<file path="src/rtl/musa_ctrl_pkg.sv">
// Shared constants for the multi-cycle control unit: opcodes, datapath
// select codes, stage encodings and the decoded instruction-class payload.
package musa_ctrl_pkg;

  // Base 6-bit opcodes; zero-extended to the configured opcode width at use.
  localparam logic [5:0] OP_RTYPE = 6'b000000;
  localparam logic [5:0] OP_MUL   = 6'b011100;
  localparam logic [5:0] OP_DIV   = 6'b000101;
  localparam logic [5:0] OP_ADDI  = 6'b001000;
  localparam logic [5:0] OP_SUBI  = 6'b001001;
  localparam logic [5:0] OP_ANDI  = 6'b001100;
  localparam logic [5:0] OP_ORI   = 6'b001101;
  localparam logic [5:0] OP_LW    = 6'b100011;
  localparam logic [5:0] OP_SW    = 6'b101011;
  localparam logic [5:0] OP_JR    = 6'b010001;
  localparam logic [5:0] OP_JPC   = 6'b000010;
  localparam logic [5:0] OP_BRFL  = 6'b000100;
  localparam logic [5:0] OP_CALL  = 6'b000011;
  localparam logic [5:0] OP_RET   = 6'b000001;
  localparam logic [5:0] OP_HALT  = 6'b111111;

  // ALU operation codes (3 significant bits).
  localparam logic [2:0] ALU_ADD   = 3'b000;
  localparam logic [2:0] ALU_SUB   = 3'b001;
  localparam logic [2:0] ALU_AND   = 3'b010;
  localparam logic [2:0] ALU_OR    = 3'b011;
  localparam logic [2:0] ALU_FUNCT = 3'b100;
  localparam logic [2:0] ALU_MUL   = 3'b101;
  localparam logic [2:0] ALU_DIV   = 3'b110;

  // ALU B-operand select.
  localparam logic [1:0] ALUSRC_REG  = 2'b00;
  localparam logic [1:0] ALUSRC_SIMM = 2'b01;
  localparam logic [1:0] ALUSRC_ZIMM = 2'b10;
  localparam logic [1:0] ALUSRC_PC   = 2'b11;

  // Next-PC select.
  localparam logic [1:0] PCSRC_NEXT   = 2'b00;
  localparam logic [1:0] PCSRC_BRANCH = 2'b01;
  localparam logic [1:0] PCSRC_JUMP   = 2'b10;
  localparam logic [1:0] PCSRC_STACK  = 2'b11;

  // Stage encodings, visible on the stage output.
  localparam logic [2:0] ST_FETCH   = 3'b000;
  localparam logic [2:0] ST_DECODE  = 3'b001;
  localparam logic [2:0] ST_EXECUTE = 3'b010;
  localparam logic [2:0] ST_MEM     = 3'b011;
  localparam logic [2:0] ST_WB      = 3'b100;
  localparam logic [2:0] ST_HALTED  = 3'b101;
  localparam logic [2:0] ST_TRAP    = 3'b110;

  // Decoded instruction: one-hot class plus the per-opcode ALU settings.
  typedef struct packed {
    logic       alu;
    logic       muldiv;
    logic       mem_ld;
    logic       mem_st;
    logic       jump;
    logic       call;
    logic       ret;
    logic       branch;
    logic       halt;
    logic       illegal;
    logic       rtype_dst;  // writeback targets rd (R-type, MUL, DIV)
    logic       br_inv;     // branch taken on ~flag (JR)
    logic [2:0] alu_op;
    logic [1:0] alu_src;
  } ctrl_class_t;

endpackage

</file>
<file path="src/rtl/multicycle_control_unit_if.sv">
// Control-unit bundle: instruction/status inputs and datapath strobes.
// master = instruction-side driver (IR, ALU flag, stack status),
// slave  = the control unit.
interface multicycle_control_unit_if #(
  parameter int unsigned OPW     = 6,
  parameter int unsigned ALUOP_W = 3
);
  logic [OPW-1:0]     opcode;
  logic               flag;
  logic               stall;
  logic               resume;
  logic               stack_full;
  logic               stack_empty;

  logic               memRead;
  logic               memWrite;
  logic               memToReg;
  logic               regWrite;
  logic               regDst;
  logic               PCWrite;
  logic               push;
  logic               pop;
  logic [1:0]         pcSrc;
  logic [1:0]         aluSrc;
  logic [ALUOP_W-1:0] aluOp;
  logic [2:0]         stage;
  logic               halted;
  logic               illegal;

  modport master (
    output opcode, flag, stall, resume, stack_full, stack_empty,
    input  memRead, memWrite, memToReg, regWrite, regDst, PCWrite, push, pop,
           pcSrc, aluSrc, aluOp, stage, halted, illegal
  );

  modport slave (
    input  opcode, flag, stall, resume, stack_full, stack_empty,
    output memRead, memWrite, memToReg, regWrite, regDst, PCWrite, push, pop,
           pcSrc, aluSrc, aluOp, stage, halted, illegal
  );
endinterface

</file>
<file path="src/rtl/ctrl_decode.sv">
// Combinational opcode classifier.
// Ports: opcode (latched instruction opcode) -> cls (class one-hot plus
// ALU op / operand select for ALU-class instructions).
module ctrl_decode
  import musa_ctrl_pkg::*;
#(
  parameter int unsigned    OPW     = 6,
  parameter logic [OPW-1:0] HALT_OP = OPW'(OP_HALT)
) (
  input  logic [OPW-1:0] opcode,
  output ctrl_class_t    cls
);

  // HALT_OP is a parameter, so it is matched ahead of the fixed table.
  always_comb begin
    cls = '0;
    if (opcode == HALT_OP) begin
      cls.halt = 1'b1;
    end else begin
      case (opcode)
        OPW'(OP_RTYPE): begin cls.alu = 1'b1; cls.rtype_dst = 1'b1; cls.alu_op = ALU_FUNCT; end
        OPW'(OP_MUL):   begin cls.muldiv = 1'b1; cls.rtype_dst = 1'b1; cls.alu_op = ALU_MUL; end
        OPW'(OP_DIV):   begin cls.muldiv = 1'b1; cls.rtype_dst = 1'b1; cls.alu_op = ALU_DIV; end
        OPW'(OP_ADDI):  begin cls.alu = 1'b1; cls.alu_op = ALU_ADD; cls.alu_src = ALUSRC_SIMM; end
        OPW'(OP_SUBI):  begin cls.alu = 1'b1; cls.alu_op = ALU_SUB; cls.alu_src = ALUSRC_SIMM; end
        OPW'(OP_ANDI):  begin cls.alu = 1'b1; cls.alu_op = ALU_AND; cls.alu_src = ALUSRC_ZIMM; end
        OPW'(OP_ORI):   begin cls.alu = 1'b1; cls.alu_op = ALU_OR;  cls.alu_src = ALUSRC_ZIMM; end
        OPW'(OP_LW):    cls.mem_ld = 1'b1;
        OPW'(OP_SW):    cls.mem_st = 1'b1;
        OPW'(OP_JPC):   cls.jump   = 1'b1;
        OPW'(OP_CALL):  cls.call   = 1'b1;
        OPW'(OP_RET):   cls.ret    = 1'b1;
        OPW'(OP_BRFL):  cls.branch = 1'b1;
        OPW'(OP_JR):    begin cls.branch = 1'b1; cls.br_inv = 1'b1; end
        default:        cls.illegal = 1'b1;
      endcase
    end
  end

endmodule

</file>
<file path="src/rtl/multicycle_control_unit.sv">
// Multi-cycle control unit: sequences FETCH/DECODE/EXECUTE/MEM/WRITEBACK,
// counts MUL/DIV execute cycles, and handles HALT/resume and traps.
// Ports: clk, rst (async, active-high), bus (slave side of the control
// bundle: opcode/flag/stall/resume/stack status in, datapath controls,
// stage, halted and illegal out).
// Controls decode the current state and latched opcode; the write strobes
// are qualified by the live stall, flag and stack-status inputs within the
// cycle, so they are combinational by nature.
module multicycle_control_unit
  import musa_ctrl_pkg::*;
#(
  parameter int unsigned    OPW           = 6,
  parameter int unsigned    ALUOP_W       = 3,
  parameter int unsigned    MULDIV_CYCLES = 4,
  parameter logic [OPW-1:0] HALT_OP       = OPW'(OP_HALT)
) (
  input logic                      clk,
  input logic                      rst,
  multicycle_control_unit_if.slave bus
);

  localparam int unsigned CNT_W = (MULDIV_CYCLES > 1) ? $clog2(MULDIV_CYCLES) : 1;

  logic [2:0]       state_q, state_d;
  logic [OPW-1:0]   op_q, op_d;
  logic [CNT_W-1:0] cnt_q, cnt_d;
  ctrl_class_t      cls;
  logic             run;

  logic       mem_read, mem_write, mem_to_reg, reg_write, reg_dst;
  logic       pc_write, push_s, pop_s, halted_s, illegal_s;
  logic [1:0] pc_src, alu_src;
  logic [2:0] alu_op;

  assign run = ~bus.stall;

  ctrl_decode #(
    .OPW     (OPW),
    .HALT_OP (HALT_OP)
  ) u_decode (
    .opcode (op_q),
    .cls    (cls)
  );

  // State, latched opcode and execute wait counter.
  always_ff @(posedge clk or posedge rst) begin
    if (rst) begin
      state_q <= ST_FETCH;
      op_q    <= '0;
      cnt_q   <= '0;
    end else begin
      state_q <= state_d;
      op_q    <= op_d;
      cnt_q   <= cnt_d;
    end
  end

  // Next state and datapath controls.
  always_comb begin
    state_d    = state_q;
    op_d       = op_q;
    cnt_d      = cnt_q;
    mem_read   = 1'b0;
    mem_write  = 1'b0;
    mem_to_reg = 1'b0;
    reg_write  = 1'b0;
    reg_dst    = 1'b0;
    pc_write   = 1'b0;
    push_s     = 1'b0;
    pop_s      = 1'b0;
    halted_s   = 1'b0;
    illegal_s  = 1'b0;
    pc_src     = PCSRC_NEXT;
    alu_src    = ALUSRC_REG;
    alu_op     = ALU_ADD;

    case (state_q)
      ST_FETCH: begin
        pc_write = run;
        if (run) begin
          state_d = ST_DECODE;
          op_d    = bus.opcode;
        end
      end

      ST_DECODE: begin
        if (run) begin
          if (cls.halt) begin
            state_d = ST_HALTED;
          end else if (cls.illegal) begin
            state_d = ST_TRAP;
          end else begin
            state_d = ST_EXECUTE;
            cnt_d   = cls.muldiv ? CNT_W'(MULDIV_CYCLES - 1) : '0;
          end
        end
      end

      ST_EXECUTE: begin
        if (cls.alu || cls.muldiv) begin
          alu_op  = cls.alu_op;
          alu_src = cls.alu_src;
          if (run) begin
            if (cnt_q != '0) cnt_d = cnt_q - CNT_W'(1);
            else             state_d = ST_WB;
          end
        end else if (cls.mem_ld || cls.mem_st) begin
          alu_op  = ALU_ADD;
          alu_src = ALUSRC_SIMM;
          if (run) state_d = ST_MEM;
        end else if (cls.jump) begin
          pc_write = run;
          pc_src   = PCSRC_JUMP;
          if (run) state_d = ST_FETCH;
        end else if (cls.call) begin
          // Stack check only counts in a non-stalled cycle.
          if (run && bus.stack_full) begin
            state_d = ST_TRAP;
          end else begin
            push_s   = run;
            pc_write = run;
            pc_src   = PCSRC_JUMP;
            if (run) state_d = ST_FETCH;
          end
        end else if (cls.ret) begin
          if (run && bus.stack_empty) begin
            state_d = ST_TRAP;
          end else begin
            pop_s    = run;
            pc_write = run;
            pc_src   = PCSRC_STACK;
            if (run) state_d = ST_FETCH;
          end
        end else if (cls.branch) begin
          alu_op   = ALU_SUB;
          pc_src   = PCSRC_BRANCH;
          pc_write = run & (bus.flag ^ cls.br_inv);
          if (run) state_d = ST_FETCH;
        end else begin
          if (run) state_d = ST_FETCH;
        end
      end

      ST_MEM: begin
        mem_read  = run & cls.mem_ld;
        mem_write = run & cls.mem_st;
        if (run) state_d = cls.mem_ld ? ST_WB : ST_FETCH;
      end

      ST_WB: begin
        reg_write  = run;
        mem_to_reg = cls.mem_ld;
        reg_dst    = cls.rtype_dst;
        if (run) state_d = ST_FETCH;
      end

      ST_HALTED: begin
        halted_s = 1'b1;
        if (bus.resume) state_d = ST_FETCH;
      end

      ST_TRAP: begin
        illegal_s = 1'b1;
      end

      default: state_d = ST_FETCH;
    endcase
  end

  // Reset blanks every control immediately, not only at the next edge.
  assign bus.memRead  = mem_read   & ~rst;
  assign bus.memWrite = mem_write  & ~rst;
  assign bus.memToReg = mem_to_reg & ~rst;
  assign bus.regWrite = reg_write  & ~rst;
  assign bus.regDst   = reg_dst    & ~rst;
  assign bus.PCWrite  = pc_write   & ~rst;
  assign bus.push     = push_s     & ~rst;
  assign bus.pop      = pop_s      & ~rst;
  assign bus.halted   = halted_s   & ~rst;
  assign bus.illegal  = illegal_s  & ~rst;
  assign bus.pcSrc    = rst ? 2'b00 : pc_src;
  assign bus.aluSrc   = rst ? 2'b00 : alu_src;
  assign bus.aluOp    = rst ? '0 : ALUOP_W'(alu_op);
  assign bus.stage    = state_q;

endmodule
</file>
<file path="src/flat_wrapper.sv">
// flat-port wrapper written by rule: the top's interface ports become plain ports
module multicycle_control_unit_flat import musa_ctrl_pkg::*;
#(
  parameter int unsigned    OPW           = 6,
  parameter int unsigned    ALUOP_W       = 3,
  parameter int unsigned    MULDIV_CYCLES = 4,
  parameter logic [OPW-1:0] HALT_OP       = OPW'(OP_HALT)
)
  (clk, rst, bus_opcode, bus_flag, bus_stall, bus_resume, bus_stack_full, bus_stack_empty, bus_memRead, bus_memWrite, bus_memToReg, bus_regWrite, bus_regDst, bus_PCWrite, bus_push, bus_pop, bus_pcSrc, bus_aluSrc, bus_aluOp, bus_stage, bus_halted, bus_illegal);
  multicycle_control_unit_if #(.OPW(OPW), .ALUOP_W(ALUOP_W)) bus_i ();
  input logic clk;
  input logic rst;
  input wire logic [$bits(bus_i.opcode)-1:0] bus_opcode;
  input wire logic [$bits(bus_i.flag)-1:0] bus_flag;
  input wire logic [$bits(bus_i.stall)-1:0] bus_stall;
  input wire logic [$bits(bus_i.resume)-1:0] bus_resume;
  input wire logic [$bits(bus_i.stack_full)-1:0] bus_stack_full;
  input wire logic [$bits(bus_i.stack_empty)-1:0] bus_stack_empty;
  output wire logic [$bits(bus_i.memRead)-1:0] bus_memRead;
  output wire logic [$bits(bus_i.memWrite)-1:0] bus_memWrite;
  output wire logic [$bits(bus_i.memToReg)-1:0] bus_memToReg;
  output wire logic [$bits(bus_i.regWrite)-1:0] bus_regWrite;
  output wire logic [$bits(bus_i.regDst)-1:0] bus_regDst;
  output wire logic [$bits(bus_i.PCWrite)-1:0] bus_PCWrite;
  output wire logic [$bits(bus_i.push)-1:0] bus_push;
  output wire logic [$bits(bus_i.pop)-1:0] bus_pop;
  output wire logic [$bits(bus_i.pcSrc)-1:0] bus_pcSrc;
  output wire logic [$bits(bus_i.aluSrc)-1:0] bus_aluSrc;
  output wire logic [$bits(bus_i.aluOp)-1:0] bus_aluOp;
  output wire logic [$bits(bus_i.stage)-1:0] bus_stage;
  output wire logic [$bits(bus_i.halted)-1:0] bus_halted;
  output wire logic [$bits(bus_i.illegal)-1:0] bus_illegal;
  assign bus_i.opcode = bus_opcode;
  assign bus_i.flag = bus_flag;
  assign bus_i.stall = bus_stall;
  assign bus_i.resume = bus_resume;
  assign bus_i.stack_full = bus_stack_full;
  assign bus_i.stack_empty = bus_stack_empty;
  assign bus_memRead = bus_i.memRead;
  assign bus_memWrite = bus_i.memWrite;
  assign bus_memToReg = bus_i.memToReg;
  assign bus_regWrite = bus_i.regWrite;
  assign bus_regDst = bus_i.regDst;
  assign bus_PCWrite = bus_i.PCWrite;
  assign bus_push = bus_i.push;
  assign bus_pop = bus_i.pop;
  assign bus_pcSrc = bus_i.pcSrc;
  assign bus_aluSrc = bus_i.aluSrc;
  assign bus_aluOp = bus_i.aluOp;
  assign bus_stage = bus_i.stage;
  assign bus_halted = bus_i.halted;
  assign bus_illegal = bus_i.illegal;
  multicycle_control_unit #(.OPW(OPW), .ALUOP_W(ALUOP_W), .MULDIV_CYCLES(MULDIV_CYCLES), .HALT_OP(HALT_OP)) u_core (.clk(clk), .rst(rst), .bus(bus_i));
endmodule
</file>
<file path="config.mk">
export PLATFORM = ihp-sg13g2
export DESIGN_NAME = multicycle_control_unit_flat
export DESIGN_NICKNAME = d
export VERILOG_FILES = /design/src/rtl/musa_ctrl_pkg.sv /design/src/rtl/multicycle_control_unit_if.sv /design/src/rtl/ctrl_decode.sv /design/src/rtl/multicycle_control_unit.sv /design/src/flat_wrapper.sv
export SDC_FILE = /design/constraint.sdc
export NUM_CORES = 1
export LEC_CHECK = 0
export BUFFER_PORTS_ARGS = -buffer_cell sg13g2_buf_2
export CAP_MARGIN = 20
export CORE_UTILIZATION = 49
export DETAILED_ROUTE_END_ITERATION = 8
export GPL_TIMING_DRIVEN = 0
export PLACE_DENSITY_LB_ADDON = 0.05
export SLEW_MARGIN = 25
export SYNTH_ARGS = -nofsm -noshare
export SYNTH_HDL_FRONTEND = slang
export SYNTH_SLANG_ARGS = --single-unit
</file>
<file path="constraint.sdc">
create_clock -name clk -period 1.2 [get_ports clk]
set_clock_uncertainty 0.1 [all_clocks]
set_input_delay 0.18 -clock clk [delete_from_list [all_inputs] [get_ports clk]]
set_output_delay 0.18 -clock clk [all_outputs]
set_load 0.02 [all_outputs]
</file>
==> flow_summary_export.csv, run 1 <==
group,metric,value,unit
cells_and_area,drive_above_1_share,45.42,%
global_routing,grtUsagemetal4,1.310,%
cells_and_area,area_growth,69.14,%
route,drt_wl_total,7073,um
clock_network,cts_root_buf,"buf_2",
setup_path,arrival,1.19,ns
logic_synthesis,synth_cells,163,
cells_and_area,nets,265,
logic_synthesis,ys_ff_latch,11,
clock_network,cts_tree,"done",
placement,gp_congestion,0.4893,
floorplan,start_util,51.11,%
global_routing,antenna_found_initial,0,
sta,worst_slack,-0.2735,ns
setup_path,critical_path.endpoint_type,"output port",
cells_and_area,layout_commonest_cell,"buf_2",
pwr,irDropWorstVdd,15.74,mV
sta,worstMarginPinSlew,0.2209,ns
route,wire_per_inst,28.18,um
sta,fin_hold_ws,0.04942,ns
global_routing,grt_pass1_vias,1463,
floorplan,core-area,0.003774,sq mm
pwr,power_leakage,68.07,nW
global_routing,use_metal2,24.41,%
cells_and_area,n_antenna_cell,0,
clock_network,htree_levels,1,
cells_and_area,regArea,553.4,sq um
placement,numPortBuffers,32,
sta,drv_fanout,0,
floorplan,io_pins,33,
route,final_antenna_net_count,0,
min_path,hold_class,"primary input to register",
route,via_per_inst,6.793,
global_routing,grt_max_degree,9,
logic_synthesis,ys_seq_area_share,27.94,%
min_path,min-delay-start,"bus_opcode[3]",
setup_path,critPathRequiredTime,0.92,ns
sta,setup_violations,19,
clock_network,cts-buffers-inserted,3,
floorplan,chipWidth,97.74,um
route,drc,0,
sta,rsz0062_at_grt,"true",
clock_network,clock_sinks,11,
cells_and_area,mostFrequentLayoutCells,"buf_2 (43), buf_1 (33), o21ai_1 (19)",
logic_synthesis,synth_cell_types,26,
logic_synthesis,netlist_area,0.001929,sq mm
sta,fmax,0.6787,GHz
sta,fin_crit_sh,122.8,%
cells_and_area,utilization,86.44,%
route,firstDrtPassIters,4,
sta,hold_viol_final,0,
sta,slew_headroom,91.19,%
setup_path,crit_start,"u_core.op_q[5]$_DFFE_PP0P_",
placement,dp_hpwl,3946,um
route,num_vias,1705,
floorplan,die_y,97.74,um
cells_and_area,multi_input_area,0.001515,sq mm
setup_path,crit_path_max_fanout,3,
floorplan,die_area,0.009553,sq mm
global_routing,top_usage_layer,"Metal2",
logic_synthesis,syn_avg_cell_area,11.83,sq um
run,drv_cap,0,
setup_path,start_kind,"register",
pwr,total_power,0.003315,W
cells_and_area,nFillCells,125,
clock_network,clk_pin_slew,0.08,ns
global_routing,grt-ovfl-total,0,
sta,period_needed,1.473,ns
floorplan,rows,16,
clock_network,clock_latency,0.18,ns
global_routing,grtUsageTotal,8.791,%
status,violations,"negative setup slack",
sta,maxSlewViolCount,0,
global_routing,grt_pass1_wl,9151,um
placement,pre_cts_slack,-0.2995,ns
global_routing,gr-usage-metal3,11.39,%
status,status,"finished with violations",
clock_network,clk_path_buf_depth,2,
logic_synthesis,synth_nets,176,
logic_synthesis,yosys_warnings,1,
route,drtIter0Drc,191,
setup_path,critPathKind,"register to output port",
setup_path,r2r-start,"u_core.op_q[2]$_DFFE_PP0P_",
floorplan,nWellTaps,0,
pwr,powerDensity,1016,mW/mm^2
[per-layer routing]
metal / vias up / wire (um)
Metal5: - / 2
Metal2: 789 / 3318
Metal1: 763 / -
Metal4: 2 / 925
Metal3: 151 / 2827
[logic make-up after synthesis]
group / count (synthesis) / share of synthesized area, %
AO/OA/AOI/OAI: 37 / 18.62
XOR/XNOR: 1 / 0.7526
buffers and inverters: 16 / 5.645
flip-flops: 11 / 27.94
multiplexers: 6 / 5.645
AND/OR/NAND/NOR: 92 / 41.39
[final cells by class]
class | count | share of cell area [%]
Clock inverter | 1 | 0.1669
Buffer | 5 | 2.725
Sequential cell | 11 | 16.96
Clock buffer | 3 | 0.8343
Inverter | 9 | 2.002
Timing Repair Buffer | 86 | 30.87
Multi-Input combinational cell | 136 | 46.44
[Yosys cell counts]
cell type | instances | area, sq um
o21ai_1 | 19 | 172.4
nand2b_2 | 1 | 14.52
buf_4 | 1 | 14.52
or2_1 | 3 | 27.22
mux2_1 | 6 | 108.9
a221oi_1 | 3 | 43.55
nor2b_1 | 6 | 54.43
a21oi_1 | 12 | 108.9
dfrbpq_1 | 11 | 538.9
nand2_1 | 21 | 152.4
or4_1 | 1 | 14.52
a22oi_1 | 2 | 21.70
buf_2 | 1 | 9.072
inv_1 | 9 | 48.99
a21o_1 | 1 | 12.70
nand3b_1 | 1 | 12.70
nand4_1 | 3 | 32.66
xor2_1 | 1 | 14.52
nand3_1 | 7 | 63.50
and3_1 | 1 | 12.70
nor4_1 | 6 | 65.32
and2_1 | 6 | 54.43
nand2b_1 | 6 | 54.43
nor3_1 | 12 | 108.9
nor2_1 | 18 | 130.6
buf_1 | 5 | 36.29
[power breakdown]
part,switching (W),internal [W]
sequential,0.000127,0.000753
combinational,0.00116,0.00113
clock,0.0000844,0.0000527
total,0.00138,0.00194
[path summary, 6_finish.rpt]
check,endpoint,cells after the start,slack (ns)
worst max register to register,u_core.cnt_q[0]$_DFFE_PP0P_,10,-0.26
worst min register to register,u_core.bus.stage[0]$_DFFE_PP0P_,2,0.25
worst max-delay path,bus_PCWrite,7,-0.27
min in group asynchronous,u_core.op_q[0]$_DFFE_PP0P_,3,0.35
worst min-delay path,u_core.op_q[3]$_DFFE_PP0P_,3,0.05
max in group asynchronous,u_core.cnt_q[1]$_DFFE_PP0P_,3,0.62
[critical path: stages (launching register included)]
cell	delay (ns)
dfrbpq_2	0.22
nor4_2	0.23
o21ai_1	0.13
nor2_1	0.10
a21oi_2	0.05
and2_1	0.09
nor3_2	0.06
buf_2	0.11
[flip-flops by register name, summed over array words and instances (netlist names)]
signal            cells
u_core.op_q           6
u_core.bus.stage      3
u_core.cnt_q          2
[through the flow]
step	TNS (ns)	area (sq um)	instances
detailed placement	-3.756	2302	204
global route	-4.688	3262	251
CTS	-2.275	2867	233
floorplan	-0.08820	1947	163
global placement	-1.570	2237	195
finish	-3.511	3262	251
[timing repair]
item / 4_1_cts / 5_1_grt
pin swaps: 15 / 25
endpoints found under the setup margin: 26 / 28
setup buffers: 35 / 22
cloned: 0 / 0
gates resized for setup: 58 / 40
hold buffers: 0 / 0
(Power assumes the default switching activity.)
==> inputs of run 2 (changes only) <==
--- a/config.mk
+++ b/config.mk
@@ -11,6 +11,7 @@
 export DETAILED_ROUTE_END_ITERATION = 8
 export GPL_TIMING_DRIVEN = 0
 export PLACE_DENSITY_LB_ADDON = 0.05
+export SKIP_CTS_REPAIR_TIMING = 1
 export SLEW_MARGIN = 25
 export SYNTH_ARGS = -nofsm -noshare
 export SYNTH_HDL_FRONTEND = slang
==> run 2 against run 1 <==
Critical path type is now register to register. Sequential cell count unchanged. Hold slack better by 0.011 ns. Combinational power down 16%. The run still ends with negative setup slack unresolved. Count of clock-buffer cells in the layout unchanged. Clock power down 4%.
==> flow_summary_export.csv, run 2 (synthesis gave the netlist of run 1 again) <==
group,metric,value,unit
route,wire_per_inst,25.16,um
clock_network,cts_tree,"done",
floorplan,chipWidth,97.74,um
pwr,powerDensity,985.1,mW/mm^2
sta,worst_slack,-0.2605,ns
run,drv_cap,0,
global_routing,grt-ovfl-total,0,
setup_path,crit_path_max_fanout,8,
route,final_antenna_net_count,0,
sta,fmax,0.6847,GHz
cells_and_area,nets,256,
status,status,"finished with violations",
sta,slew_headroom,91.66,%
sta,rsz0062_at_grt,"true",
status,violations,"negative setup slack",
floorplan,io_pins,33,
setup_path,critPathKind,"register to register",
setup_path,start_kind,"register",
clock_network,htree_levels,1,
cells_and_area,mostFrequentLayoutCells,"buf_2 (41), buf_1 (32), o21ai_1 (19)",
route,drc,0,
clock_network,clock_latency,0.17,ns
route,num_vias,1570,
cells_and_area,layout_commonest_cell,"buf_2",
clock_network,clock_sinks,11,
sta,setup_violations,19,
floorplan,nWellTaps,0,
pwr,total_power,0.002949,W
sta,drv_fanout,0,
route,drt_wl_total,6089,um
cells_and_area,largest_register_ffs,6,
route,via_per_inst,6.488,
setup_path,arrival,1.41,ns
clock_network,cts-buffers-inserted,3,
min_path,hold_class,"primary input to register",
route,firstDrtPassIters,4,
global_routing,grt_pass1_wl,7905,um
cells_and_area,regMostFlops,"u_core.op_q",
clock_network,clk_pin_slew,0.07,ns
global_routing,grt_max_degree,9,
clock_network,cts_root_buf,"buf_2",
route,drtIter0Drc,179,
sta,period_needed,1.461,ns
sta,maxSlewViolCount,0,
cells_and_area,n_antenna_cell,0,
cells_and_area,area_growth,55.22,%
floorplan,die_area,0.009553,sq mm
global_routing,grt_pass1_vias,1290,
pwr,power_leakage,71.38,nW
global_routing,grtUsageTotal,7.390,%
sta,worstMarginPinSlew,0.2092,ns
sta,fin_hold_ws,0.06057,ns
placement,pre_cts_slack,-0.2995,ns
floorplan,start_util,51.11,%
placement,numPortBuffers,32,
floorplan,core-area,0.003774,sq mm
floorplan,die_y,97.74,um
clock_network,clk_path_buf_depth,2,
placement,dp_hpwl,3946,um
setup_path,critPathRequiredTime,1.15,ns
setup_path,critical_path.endpoint_type,"register",
placement,gp_congestion,0.4893,
global_routing,antenna_found_initial,0,
sta,hold_viol_final,0,
cells_and_area,drive_above_1_share,40.91,%
floorplan,rows,16,
sta,fin_crit_sh,121.7,%
pwr,irDropWorstVdd,13.06,mV
-- run 2: cell types whose count changed in the layout (fill, tap and decap cells not counted), moves of 2 or more --
cell / previous run / this run
buf_16: 4 / 1
buf_2: 43 / 41
buf_8: 12 / 9
nand2_1: 13 / 15
nand2_2: 8 / 6
-- run 2: area by class of cell --
| cell class | instances | area (sq um) |
|---|---|---|
| Buffer | 5 | 88.91 |
| Clock buffer | 3 | 27.22 |
| Clock inverter | 1 | 5.443 |
| Fill cell | 175 | 780.2 |
| Inverter | 9 | 56.25 |
| Multi-Input combinational cell | 136 | 1490 |
| Sequential cell | 11 | 551.6 |
| Timing Repair Buffer | 77 | 774.7 |
-- run 2: where the power goes --
group | internal [W] | switching, W
Clock | 0.0000526 | 0.0000794
Combinational | 0.000934 | 0.000997
Sequential | 0.000751 | 0.000135
-- run 2: final timing paths --
check	endpoint	slack (ns)	start	cells past startpoint
worst max-delay path	u_core.bus.stage[2]$_DFFE_PP0P_	-0.26	u_core.op_q[1]$_DFFE_PP0P_	11
worst min-delay path	u_core.op_q[4]$_DFFE_PP0P_	0.06	bus_opcode[4]	3
worst max register to register	u_core.bus.stage[2]$_DFFE_PP0P_	-0.26	u_core.op_q[1]$_DFFE_PP0P_	11
worst min register to register	u_core.cnt_q[0]$_DFFE_PP0P_	0.22	u_core.cnt_q[0]$_DFFE_PP0P_	2
max in group asynchronous	u_core.cnt_q[1]$_DFFE_PP0P_	0.63	rst	3
min in group asynchronous	u_core.op_q[0]$_DFFE_PP0P_	0.35	rst	3
-- run 2: metrics by stage --
step / cells / setup TNS, ns / cell area (sq um) / utilization (%)
2_1_floorplan: 163 / -0.08820 / 1947 / -
3_3_place_gp: 195 / -1.570 / 2237 / 59.28
3_5_place_dp: 204 / -3.756 / 2302 / 61.01
4_1_cts: 208 / -7.253 / 2335 / 61.88
5_1_grt: 242 / -4.813 / 2994 / 79.33
6_report: 242 / -3.143 / 2994 / 79.33
-- run 2: worst max-delay path, cell delays in order, from the launching register on --
cell and delay, ns:
dfrbpq_1 0.22, buf_8 0.08, buf_8 0.08, and3_2 0.15, nand2b_2 0.12, buf_1 0.11
buf_1 0.08, buf_1 0.07, a21oi_1 0.09, a21oi_2 0.08, nor4_2 0.11, nor2_1 0.06
-- run 2: per-layer routing --
| layer | up-vias | global-route usage (%) | routed length, um |
|---|---|---|---|
| Metal5 | - | 0 | 9 |
| Metal4 | 2 | 0 | 844 |
| Metal3 | 134 | 10.18 | 2164 |
| Metal2 | 694 | 20.80 | 3071 |
| Metal1 | 740 | - | - |
==> inputs of run 3 (changes only) <==
--- a/config.mk
+++ b/config.mk
@@ -7,10 +7,12 @@
 export LEC_CHECK = 0
 export BUFFER_PORTS_ARGS = -buffer_cell sg13g2_buf_2
 export CAP_MARGIN = 20
+export CORE_MARGIN = 18
 export CORE_UTILIZATION = 49
 export DETAILED_ROUTE_END_ITERATION = 8
 export GPL_TIMING_DRIVEN = 0
 export PLACE_DENSITY_LB_ADDON = 0.05
+export RECOVER_POWER = 25
 export SKIP_CTS_REPAIR_TIMING = 1
 export SLEW_MARGIN = 25
 export SYNTH_ARGS = -nofsm -noshare
==> run 3 against run 2 <==
The flow still finishes with violations (negative setup slack). Global-route usage is 0.48 points lower. Non-clock buffer count is 4 lower. First-iteration DRC count is 13% lower. Sequential share of layout area is 0.14 points higher. Cell area is 1.1% lower. Largest cell class unchanged. Largest power group unchanged.
==> flow_summary_export.csv, run 3 (synthesis gave the netlist of run 1 again) <==
group,metric,value,unit
min_path,hold_class,"primary input to register",
sta,fmax,0.6927,GHz
clock_network,clk_pin_slew,0.06,ns
floorplan,die_area,0.009750,sq mm
cells_and_area,multi_input_area,0.001497,sq mm
clock_network,cts_root_buf,"buf_2",
global_routing,antenna_found_initial,0,
floorplan,rows,16,
route,final_antenna_net_count,0,
floorplan,core-area,0.003774,sq mm
sta,fin_crit_sh,120.3,%
pwr,powerDensity,987.6,mW/mm^2
clock_network,htree_levels,1,
cells_and_area,nets,252,
cells_and_area,mostFrequentLayoutCells,"buf_2 (43), buf_1 (26), o21ai_1 (19)",
sta,worst_slack,-0.2437,ns
clock_network,cts_tree,"done",
global_routing,grt_pass1_vias,1242,
route,metal4_length,580,um
global_routing,grt-ovfl-total,0,
global_routing,gr-usage-metal3,9.935,%
status,violations,"negative setup slack",
cells_and_area,utilization,78.46,%
status,status,"finished with violations",
floorplan,io_pins,33,
global_routing,grtUsageTotal,6.912,%
min_path,min-delay-start,"bus_opcode[3]",
cells_and_area,regMostFlops,"u_core.op_q",
global_routing,use_metal2,18.66,%
min_path,hold_depth,3,
sta,rsz0062_at_grt,"true",
route,wl_metal3,2280,um
min_path,hold_end,"u_core.op_q[3]$_DFFE_PP0P_",
cells_and_area,area_growth,53.53,%
sta,drv_fanout,0,
route,drc,0,
global_routing,grtUsagemetal4,0.2062,%
sta,tns,-3.244,ns
placement,dp_hpwl,3886,um
route,drt_wl_total,6091,um
sta,slew_headroom,90.70,%
cells_and_area,drive_above_1_share,42.02,%
setup_path,cpPeakStageDelay,0.23,ns
sta,fin_hold_ws,0.06863,ns
global_routing,grt_pass1_wl,7480,um
cells_and_area,layout_commonest_cell,"buf_2",
clock_network,clock_sinks,11,
route,firstDrtPassIters,4,
sta,hold_viol_final,0,
cells_and_area,nFillCells,162,
route,drtIter0Drc,156,
route,wire_per_inst,25.59,um
setup_path,crit_path_max_fanout,6,
route,routedLengthmetal2,3231,um
pwr,power_leakage,74.73,nW
cells_and_area,n_antenna_cell,0,
sta,period_needed,1.444,ns
cells_and_area,regArea,549.8,sq um
setup_path,rr_endpoint,"u_core.cnt_q[0]$_DFFE_PP0P_",
route,via_per_inst,6.563,
clock_network,cts-buffers-inserted,3,
cells_and_area,largest_register_ffs,6,
floorplan,chipWidth,98.74,um
setup_path,slowest_stage,"dfrbpq_2",
global_routing,grt_max_degree,9,
sta,worstMarginPinSlew,0.2332,ns
clock_network,clock_latency,0.16,ns
floorplan,start_util,51.11,%
setup_path,reg2reg_setup_slack,-0.16,ns
setup_path,r2r-start,"u_core.op_q[0]$_DFFE_PP0P_",
setup_path,reg2regPathDepth,10,
setup_path,critPathKind,"register to output port",
run,drv_cap,0,
floorplan,die_y,98.74,um
global_routing,top_usage_layer,"Metal2",
setup_path,cp_cell_sequence,"nor4_2, o21ai_1, nor2_1, a21oi_2, and2_1, nor3_2, buf_2",
route,num_vias,1562,
setup_path,start_kind,"register",
pwr,total_power,0.002924,W
setup_path,arrival,1.16,ns
placement,gp_congestion,0.4890,
floorplan,nWellTaps,0,
placement,numPortBuffers,32,
sta,maxSlewViolCount,0,
pwr,irDropWorstVdd,12.85,mV
clock_network,clk_path_buf_depth,2,
sta,setup_violations,19,
setup_path,critPathRequiredTime,0.92,ns
setup_path,critical_path.endpoint_type,"output port",
==> run 3: cell count changes in the layout (fill, tap and decap cells not counted), sizes merged <==
cell,previous run,this run
buf,85,81
==> run 3: worst max path at each step <==
stage	slack, ns	depth (start not counted)	end	startpoint
detailed placement	-0.31	9	bus_PCWrite	u_core.op_q[0]$_DFFE_PP0P_
finish	-0.24	7	bus_PCWrite	u_core.op_q[2]$_DFFE_PP0P_
global placement	-0.20	8	bus_PCWrite	u_core.op_q[0]$_DFFE_PP0P_
CTS	-0.52	9	bus_PCWrite	u_core.op_q[0]$_DFFE_PP0P_
floorplan	-0.02	3	bus_memRead	u_core.bus.stage[1]$_DFFE_PP0P_
global route	-0.32	7	bus_PCWrite	u_core.op_q[2]$_DFFE_PP0P_
==> run 3: critical path, delay by kind of cell, from the launching register on <==
| family | cells | cell delay, ns |
|---|---|---|
| AND/OR/NAND/NOR | 4 | 0.46 |
| buffers and inverters | 1 | 0.11 |
| flip-flops | 1 | 0.23 |
| AO/OA/AOI/OAI | 2 | 0.19 |
==> run 3: per-layer routing <==
layer   up-vias  part of all wire, %
Metal5        -                    0
Metal4        0                  9.5
Metal3      103                   37
Metal1      734                    -
Metal2      725                   53
==> run 3: layout make-up <==
type                            instances  share of cell area [%]
Sequential cell                        11                   18.57
Clock buffer                            3                  0.9191
Timing Repair Buffer                   73                   24.39
Inverter                                9                   1.900
Buffer                                  5                   3.493
Clock inverter                          1                  0.1838
Multi-Input combinational cell        136                   50.55
==> run 3: power by group <==
group	switching (W)	internal [W]	total (W)
Combinational	0.000994	0.000908	0.00190
Sequential	0.000145	0.000748	0.000893
Clock	0.0000766	0.0000525	0.000129
Total	0.00122	0.00171	0.00292
==> run 3: through the flow <==
| step | area [sq um] | cells | setup WS (ns) |
|---|---|---|---|
| after floorplan | 1947 | 163 | -0.01709 |
| after global placement | 2237 | 195 | -0.1992 |
| after detailed placement | 2302 | 204 | -0.3071 |
| after CTS | 2335 | 208 | -0.5198 |
| after global routing | 2961 | 238 | -0.3188 |
| final | 2961 | 238 | -0.2437 |
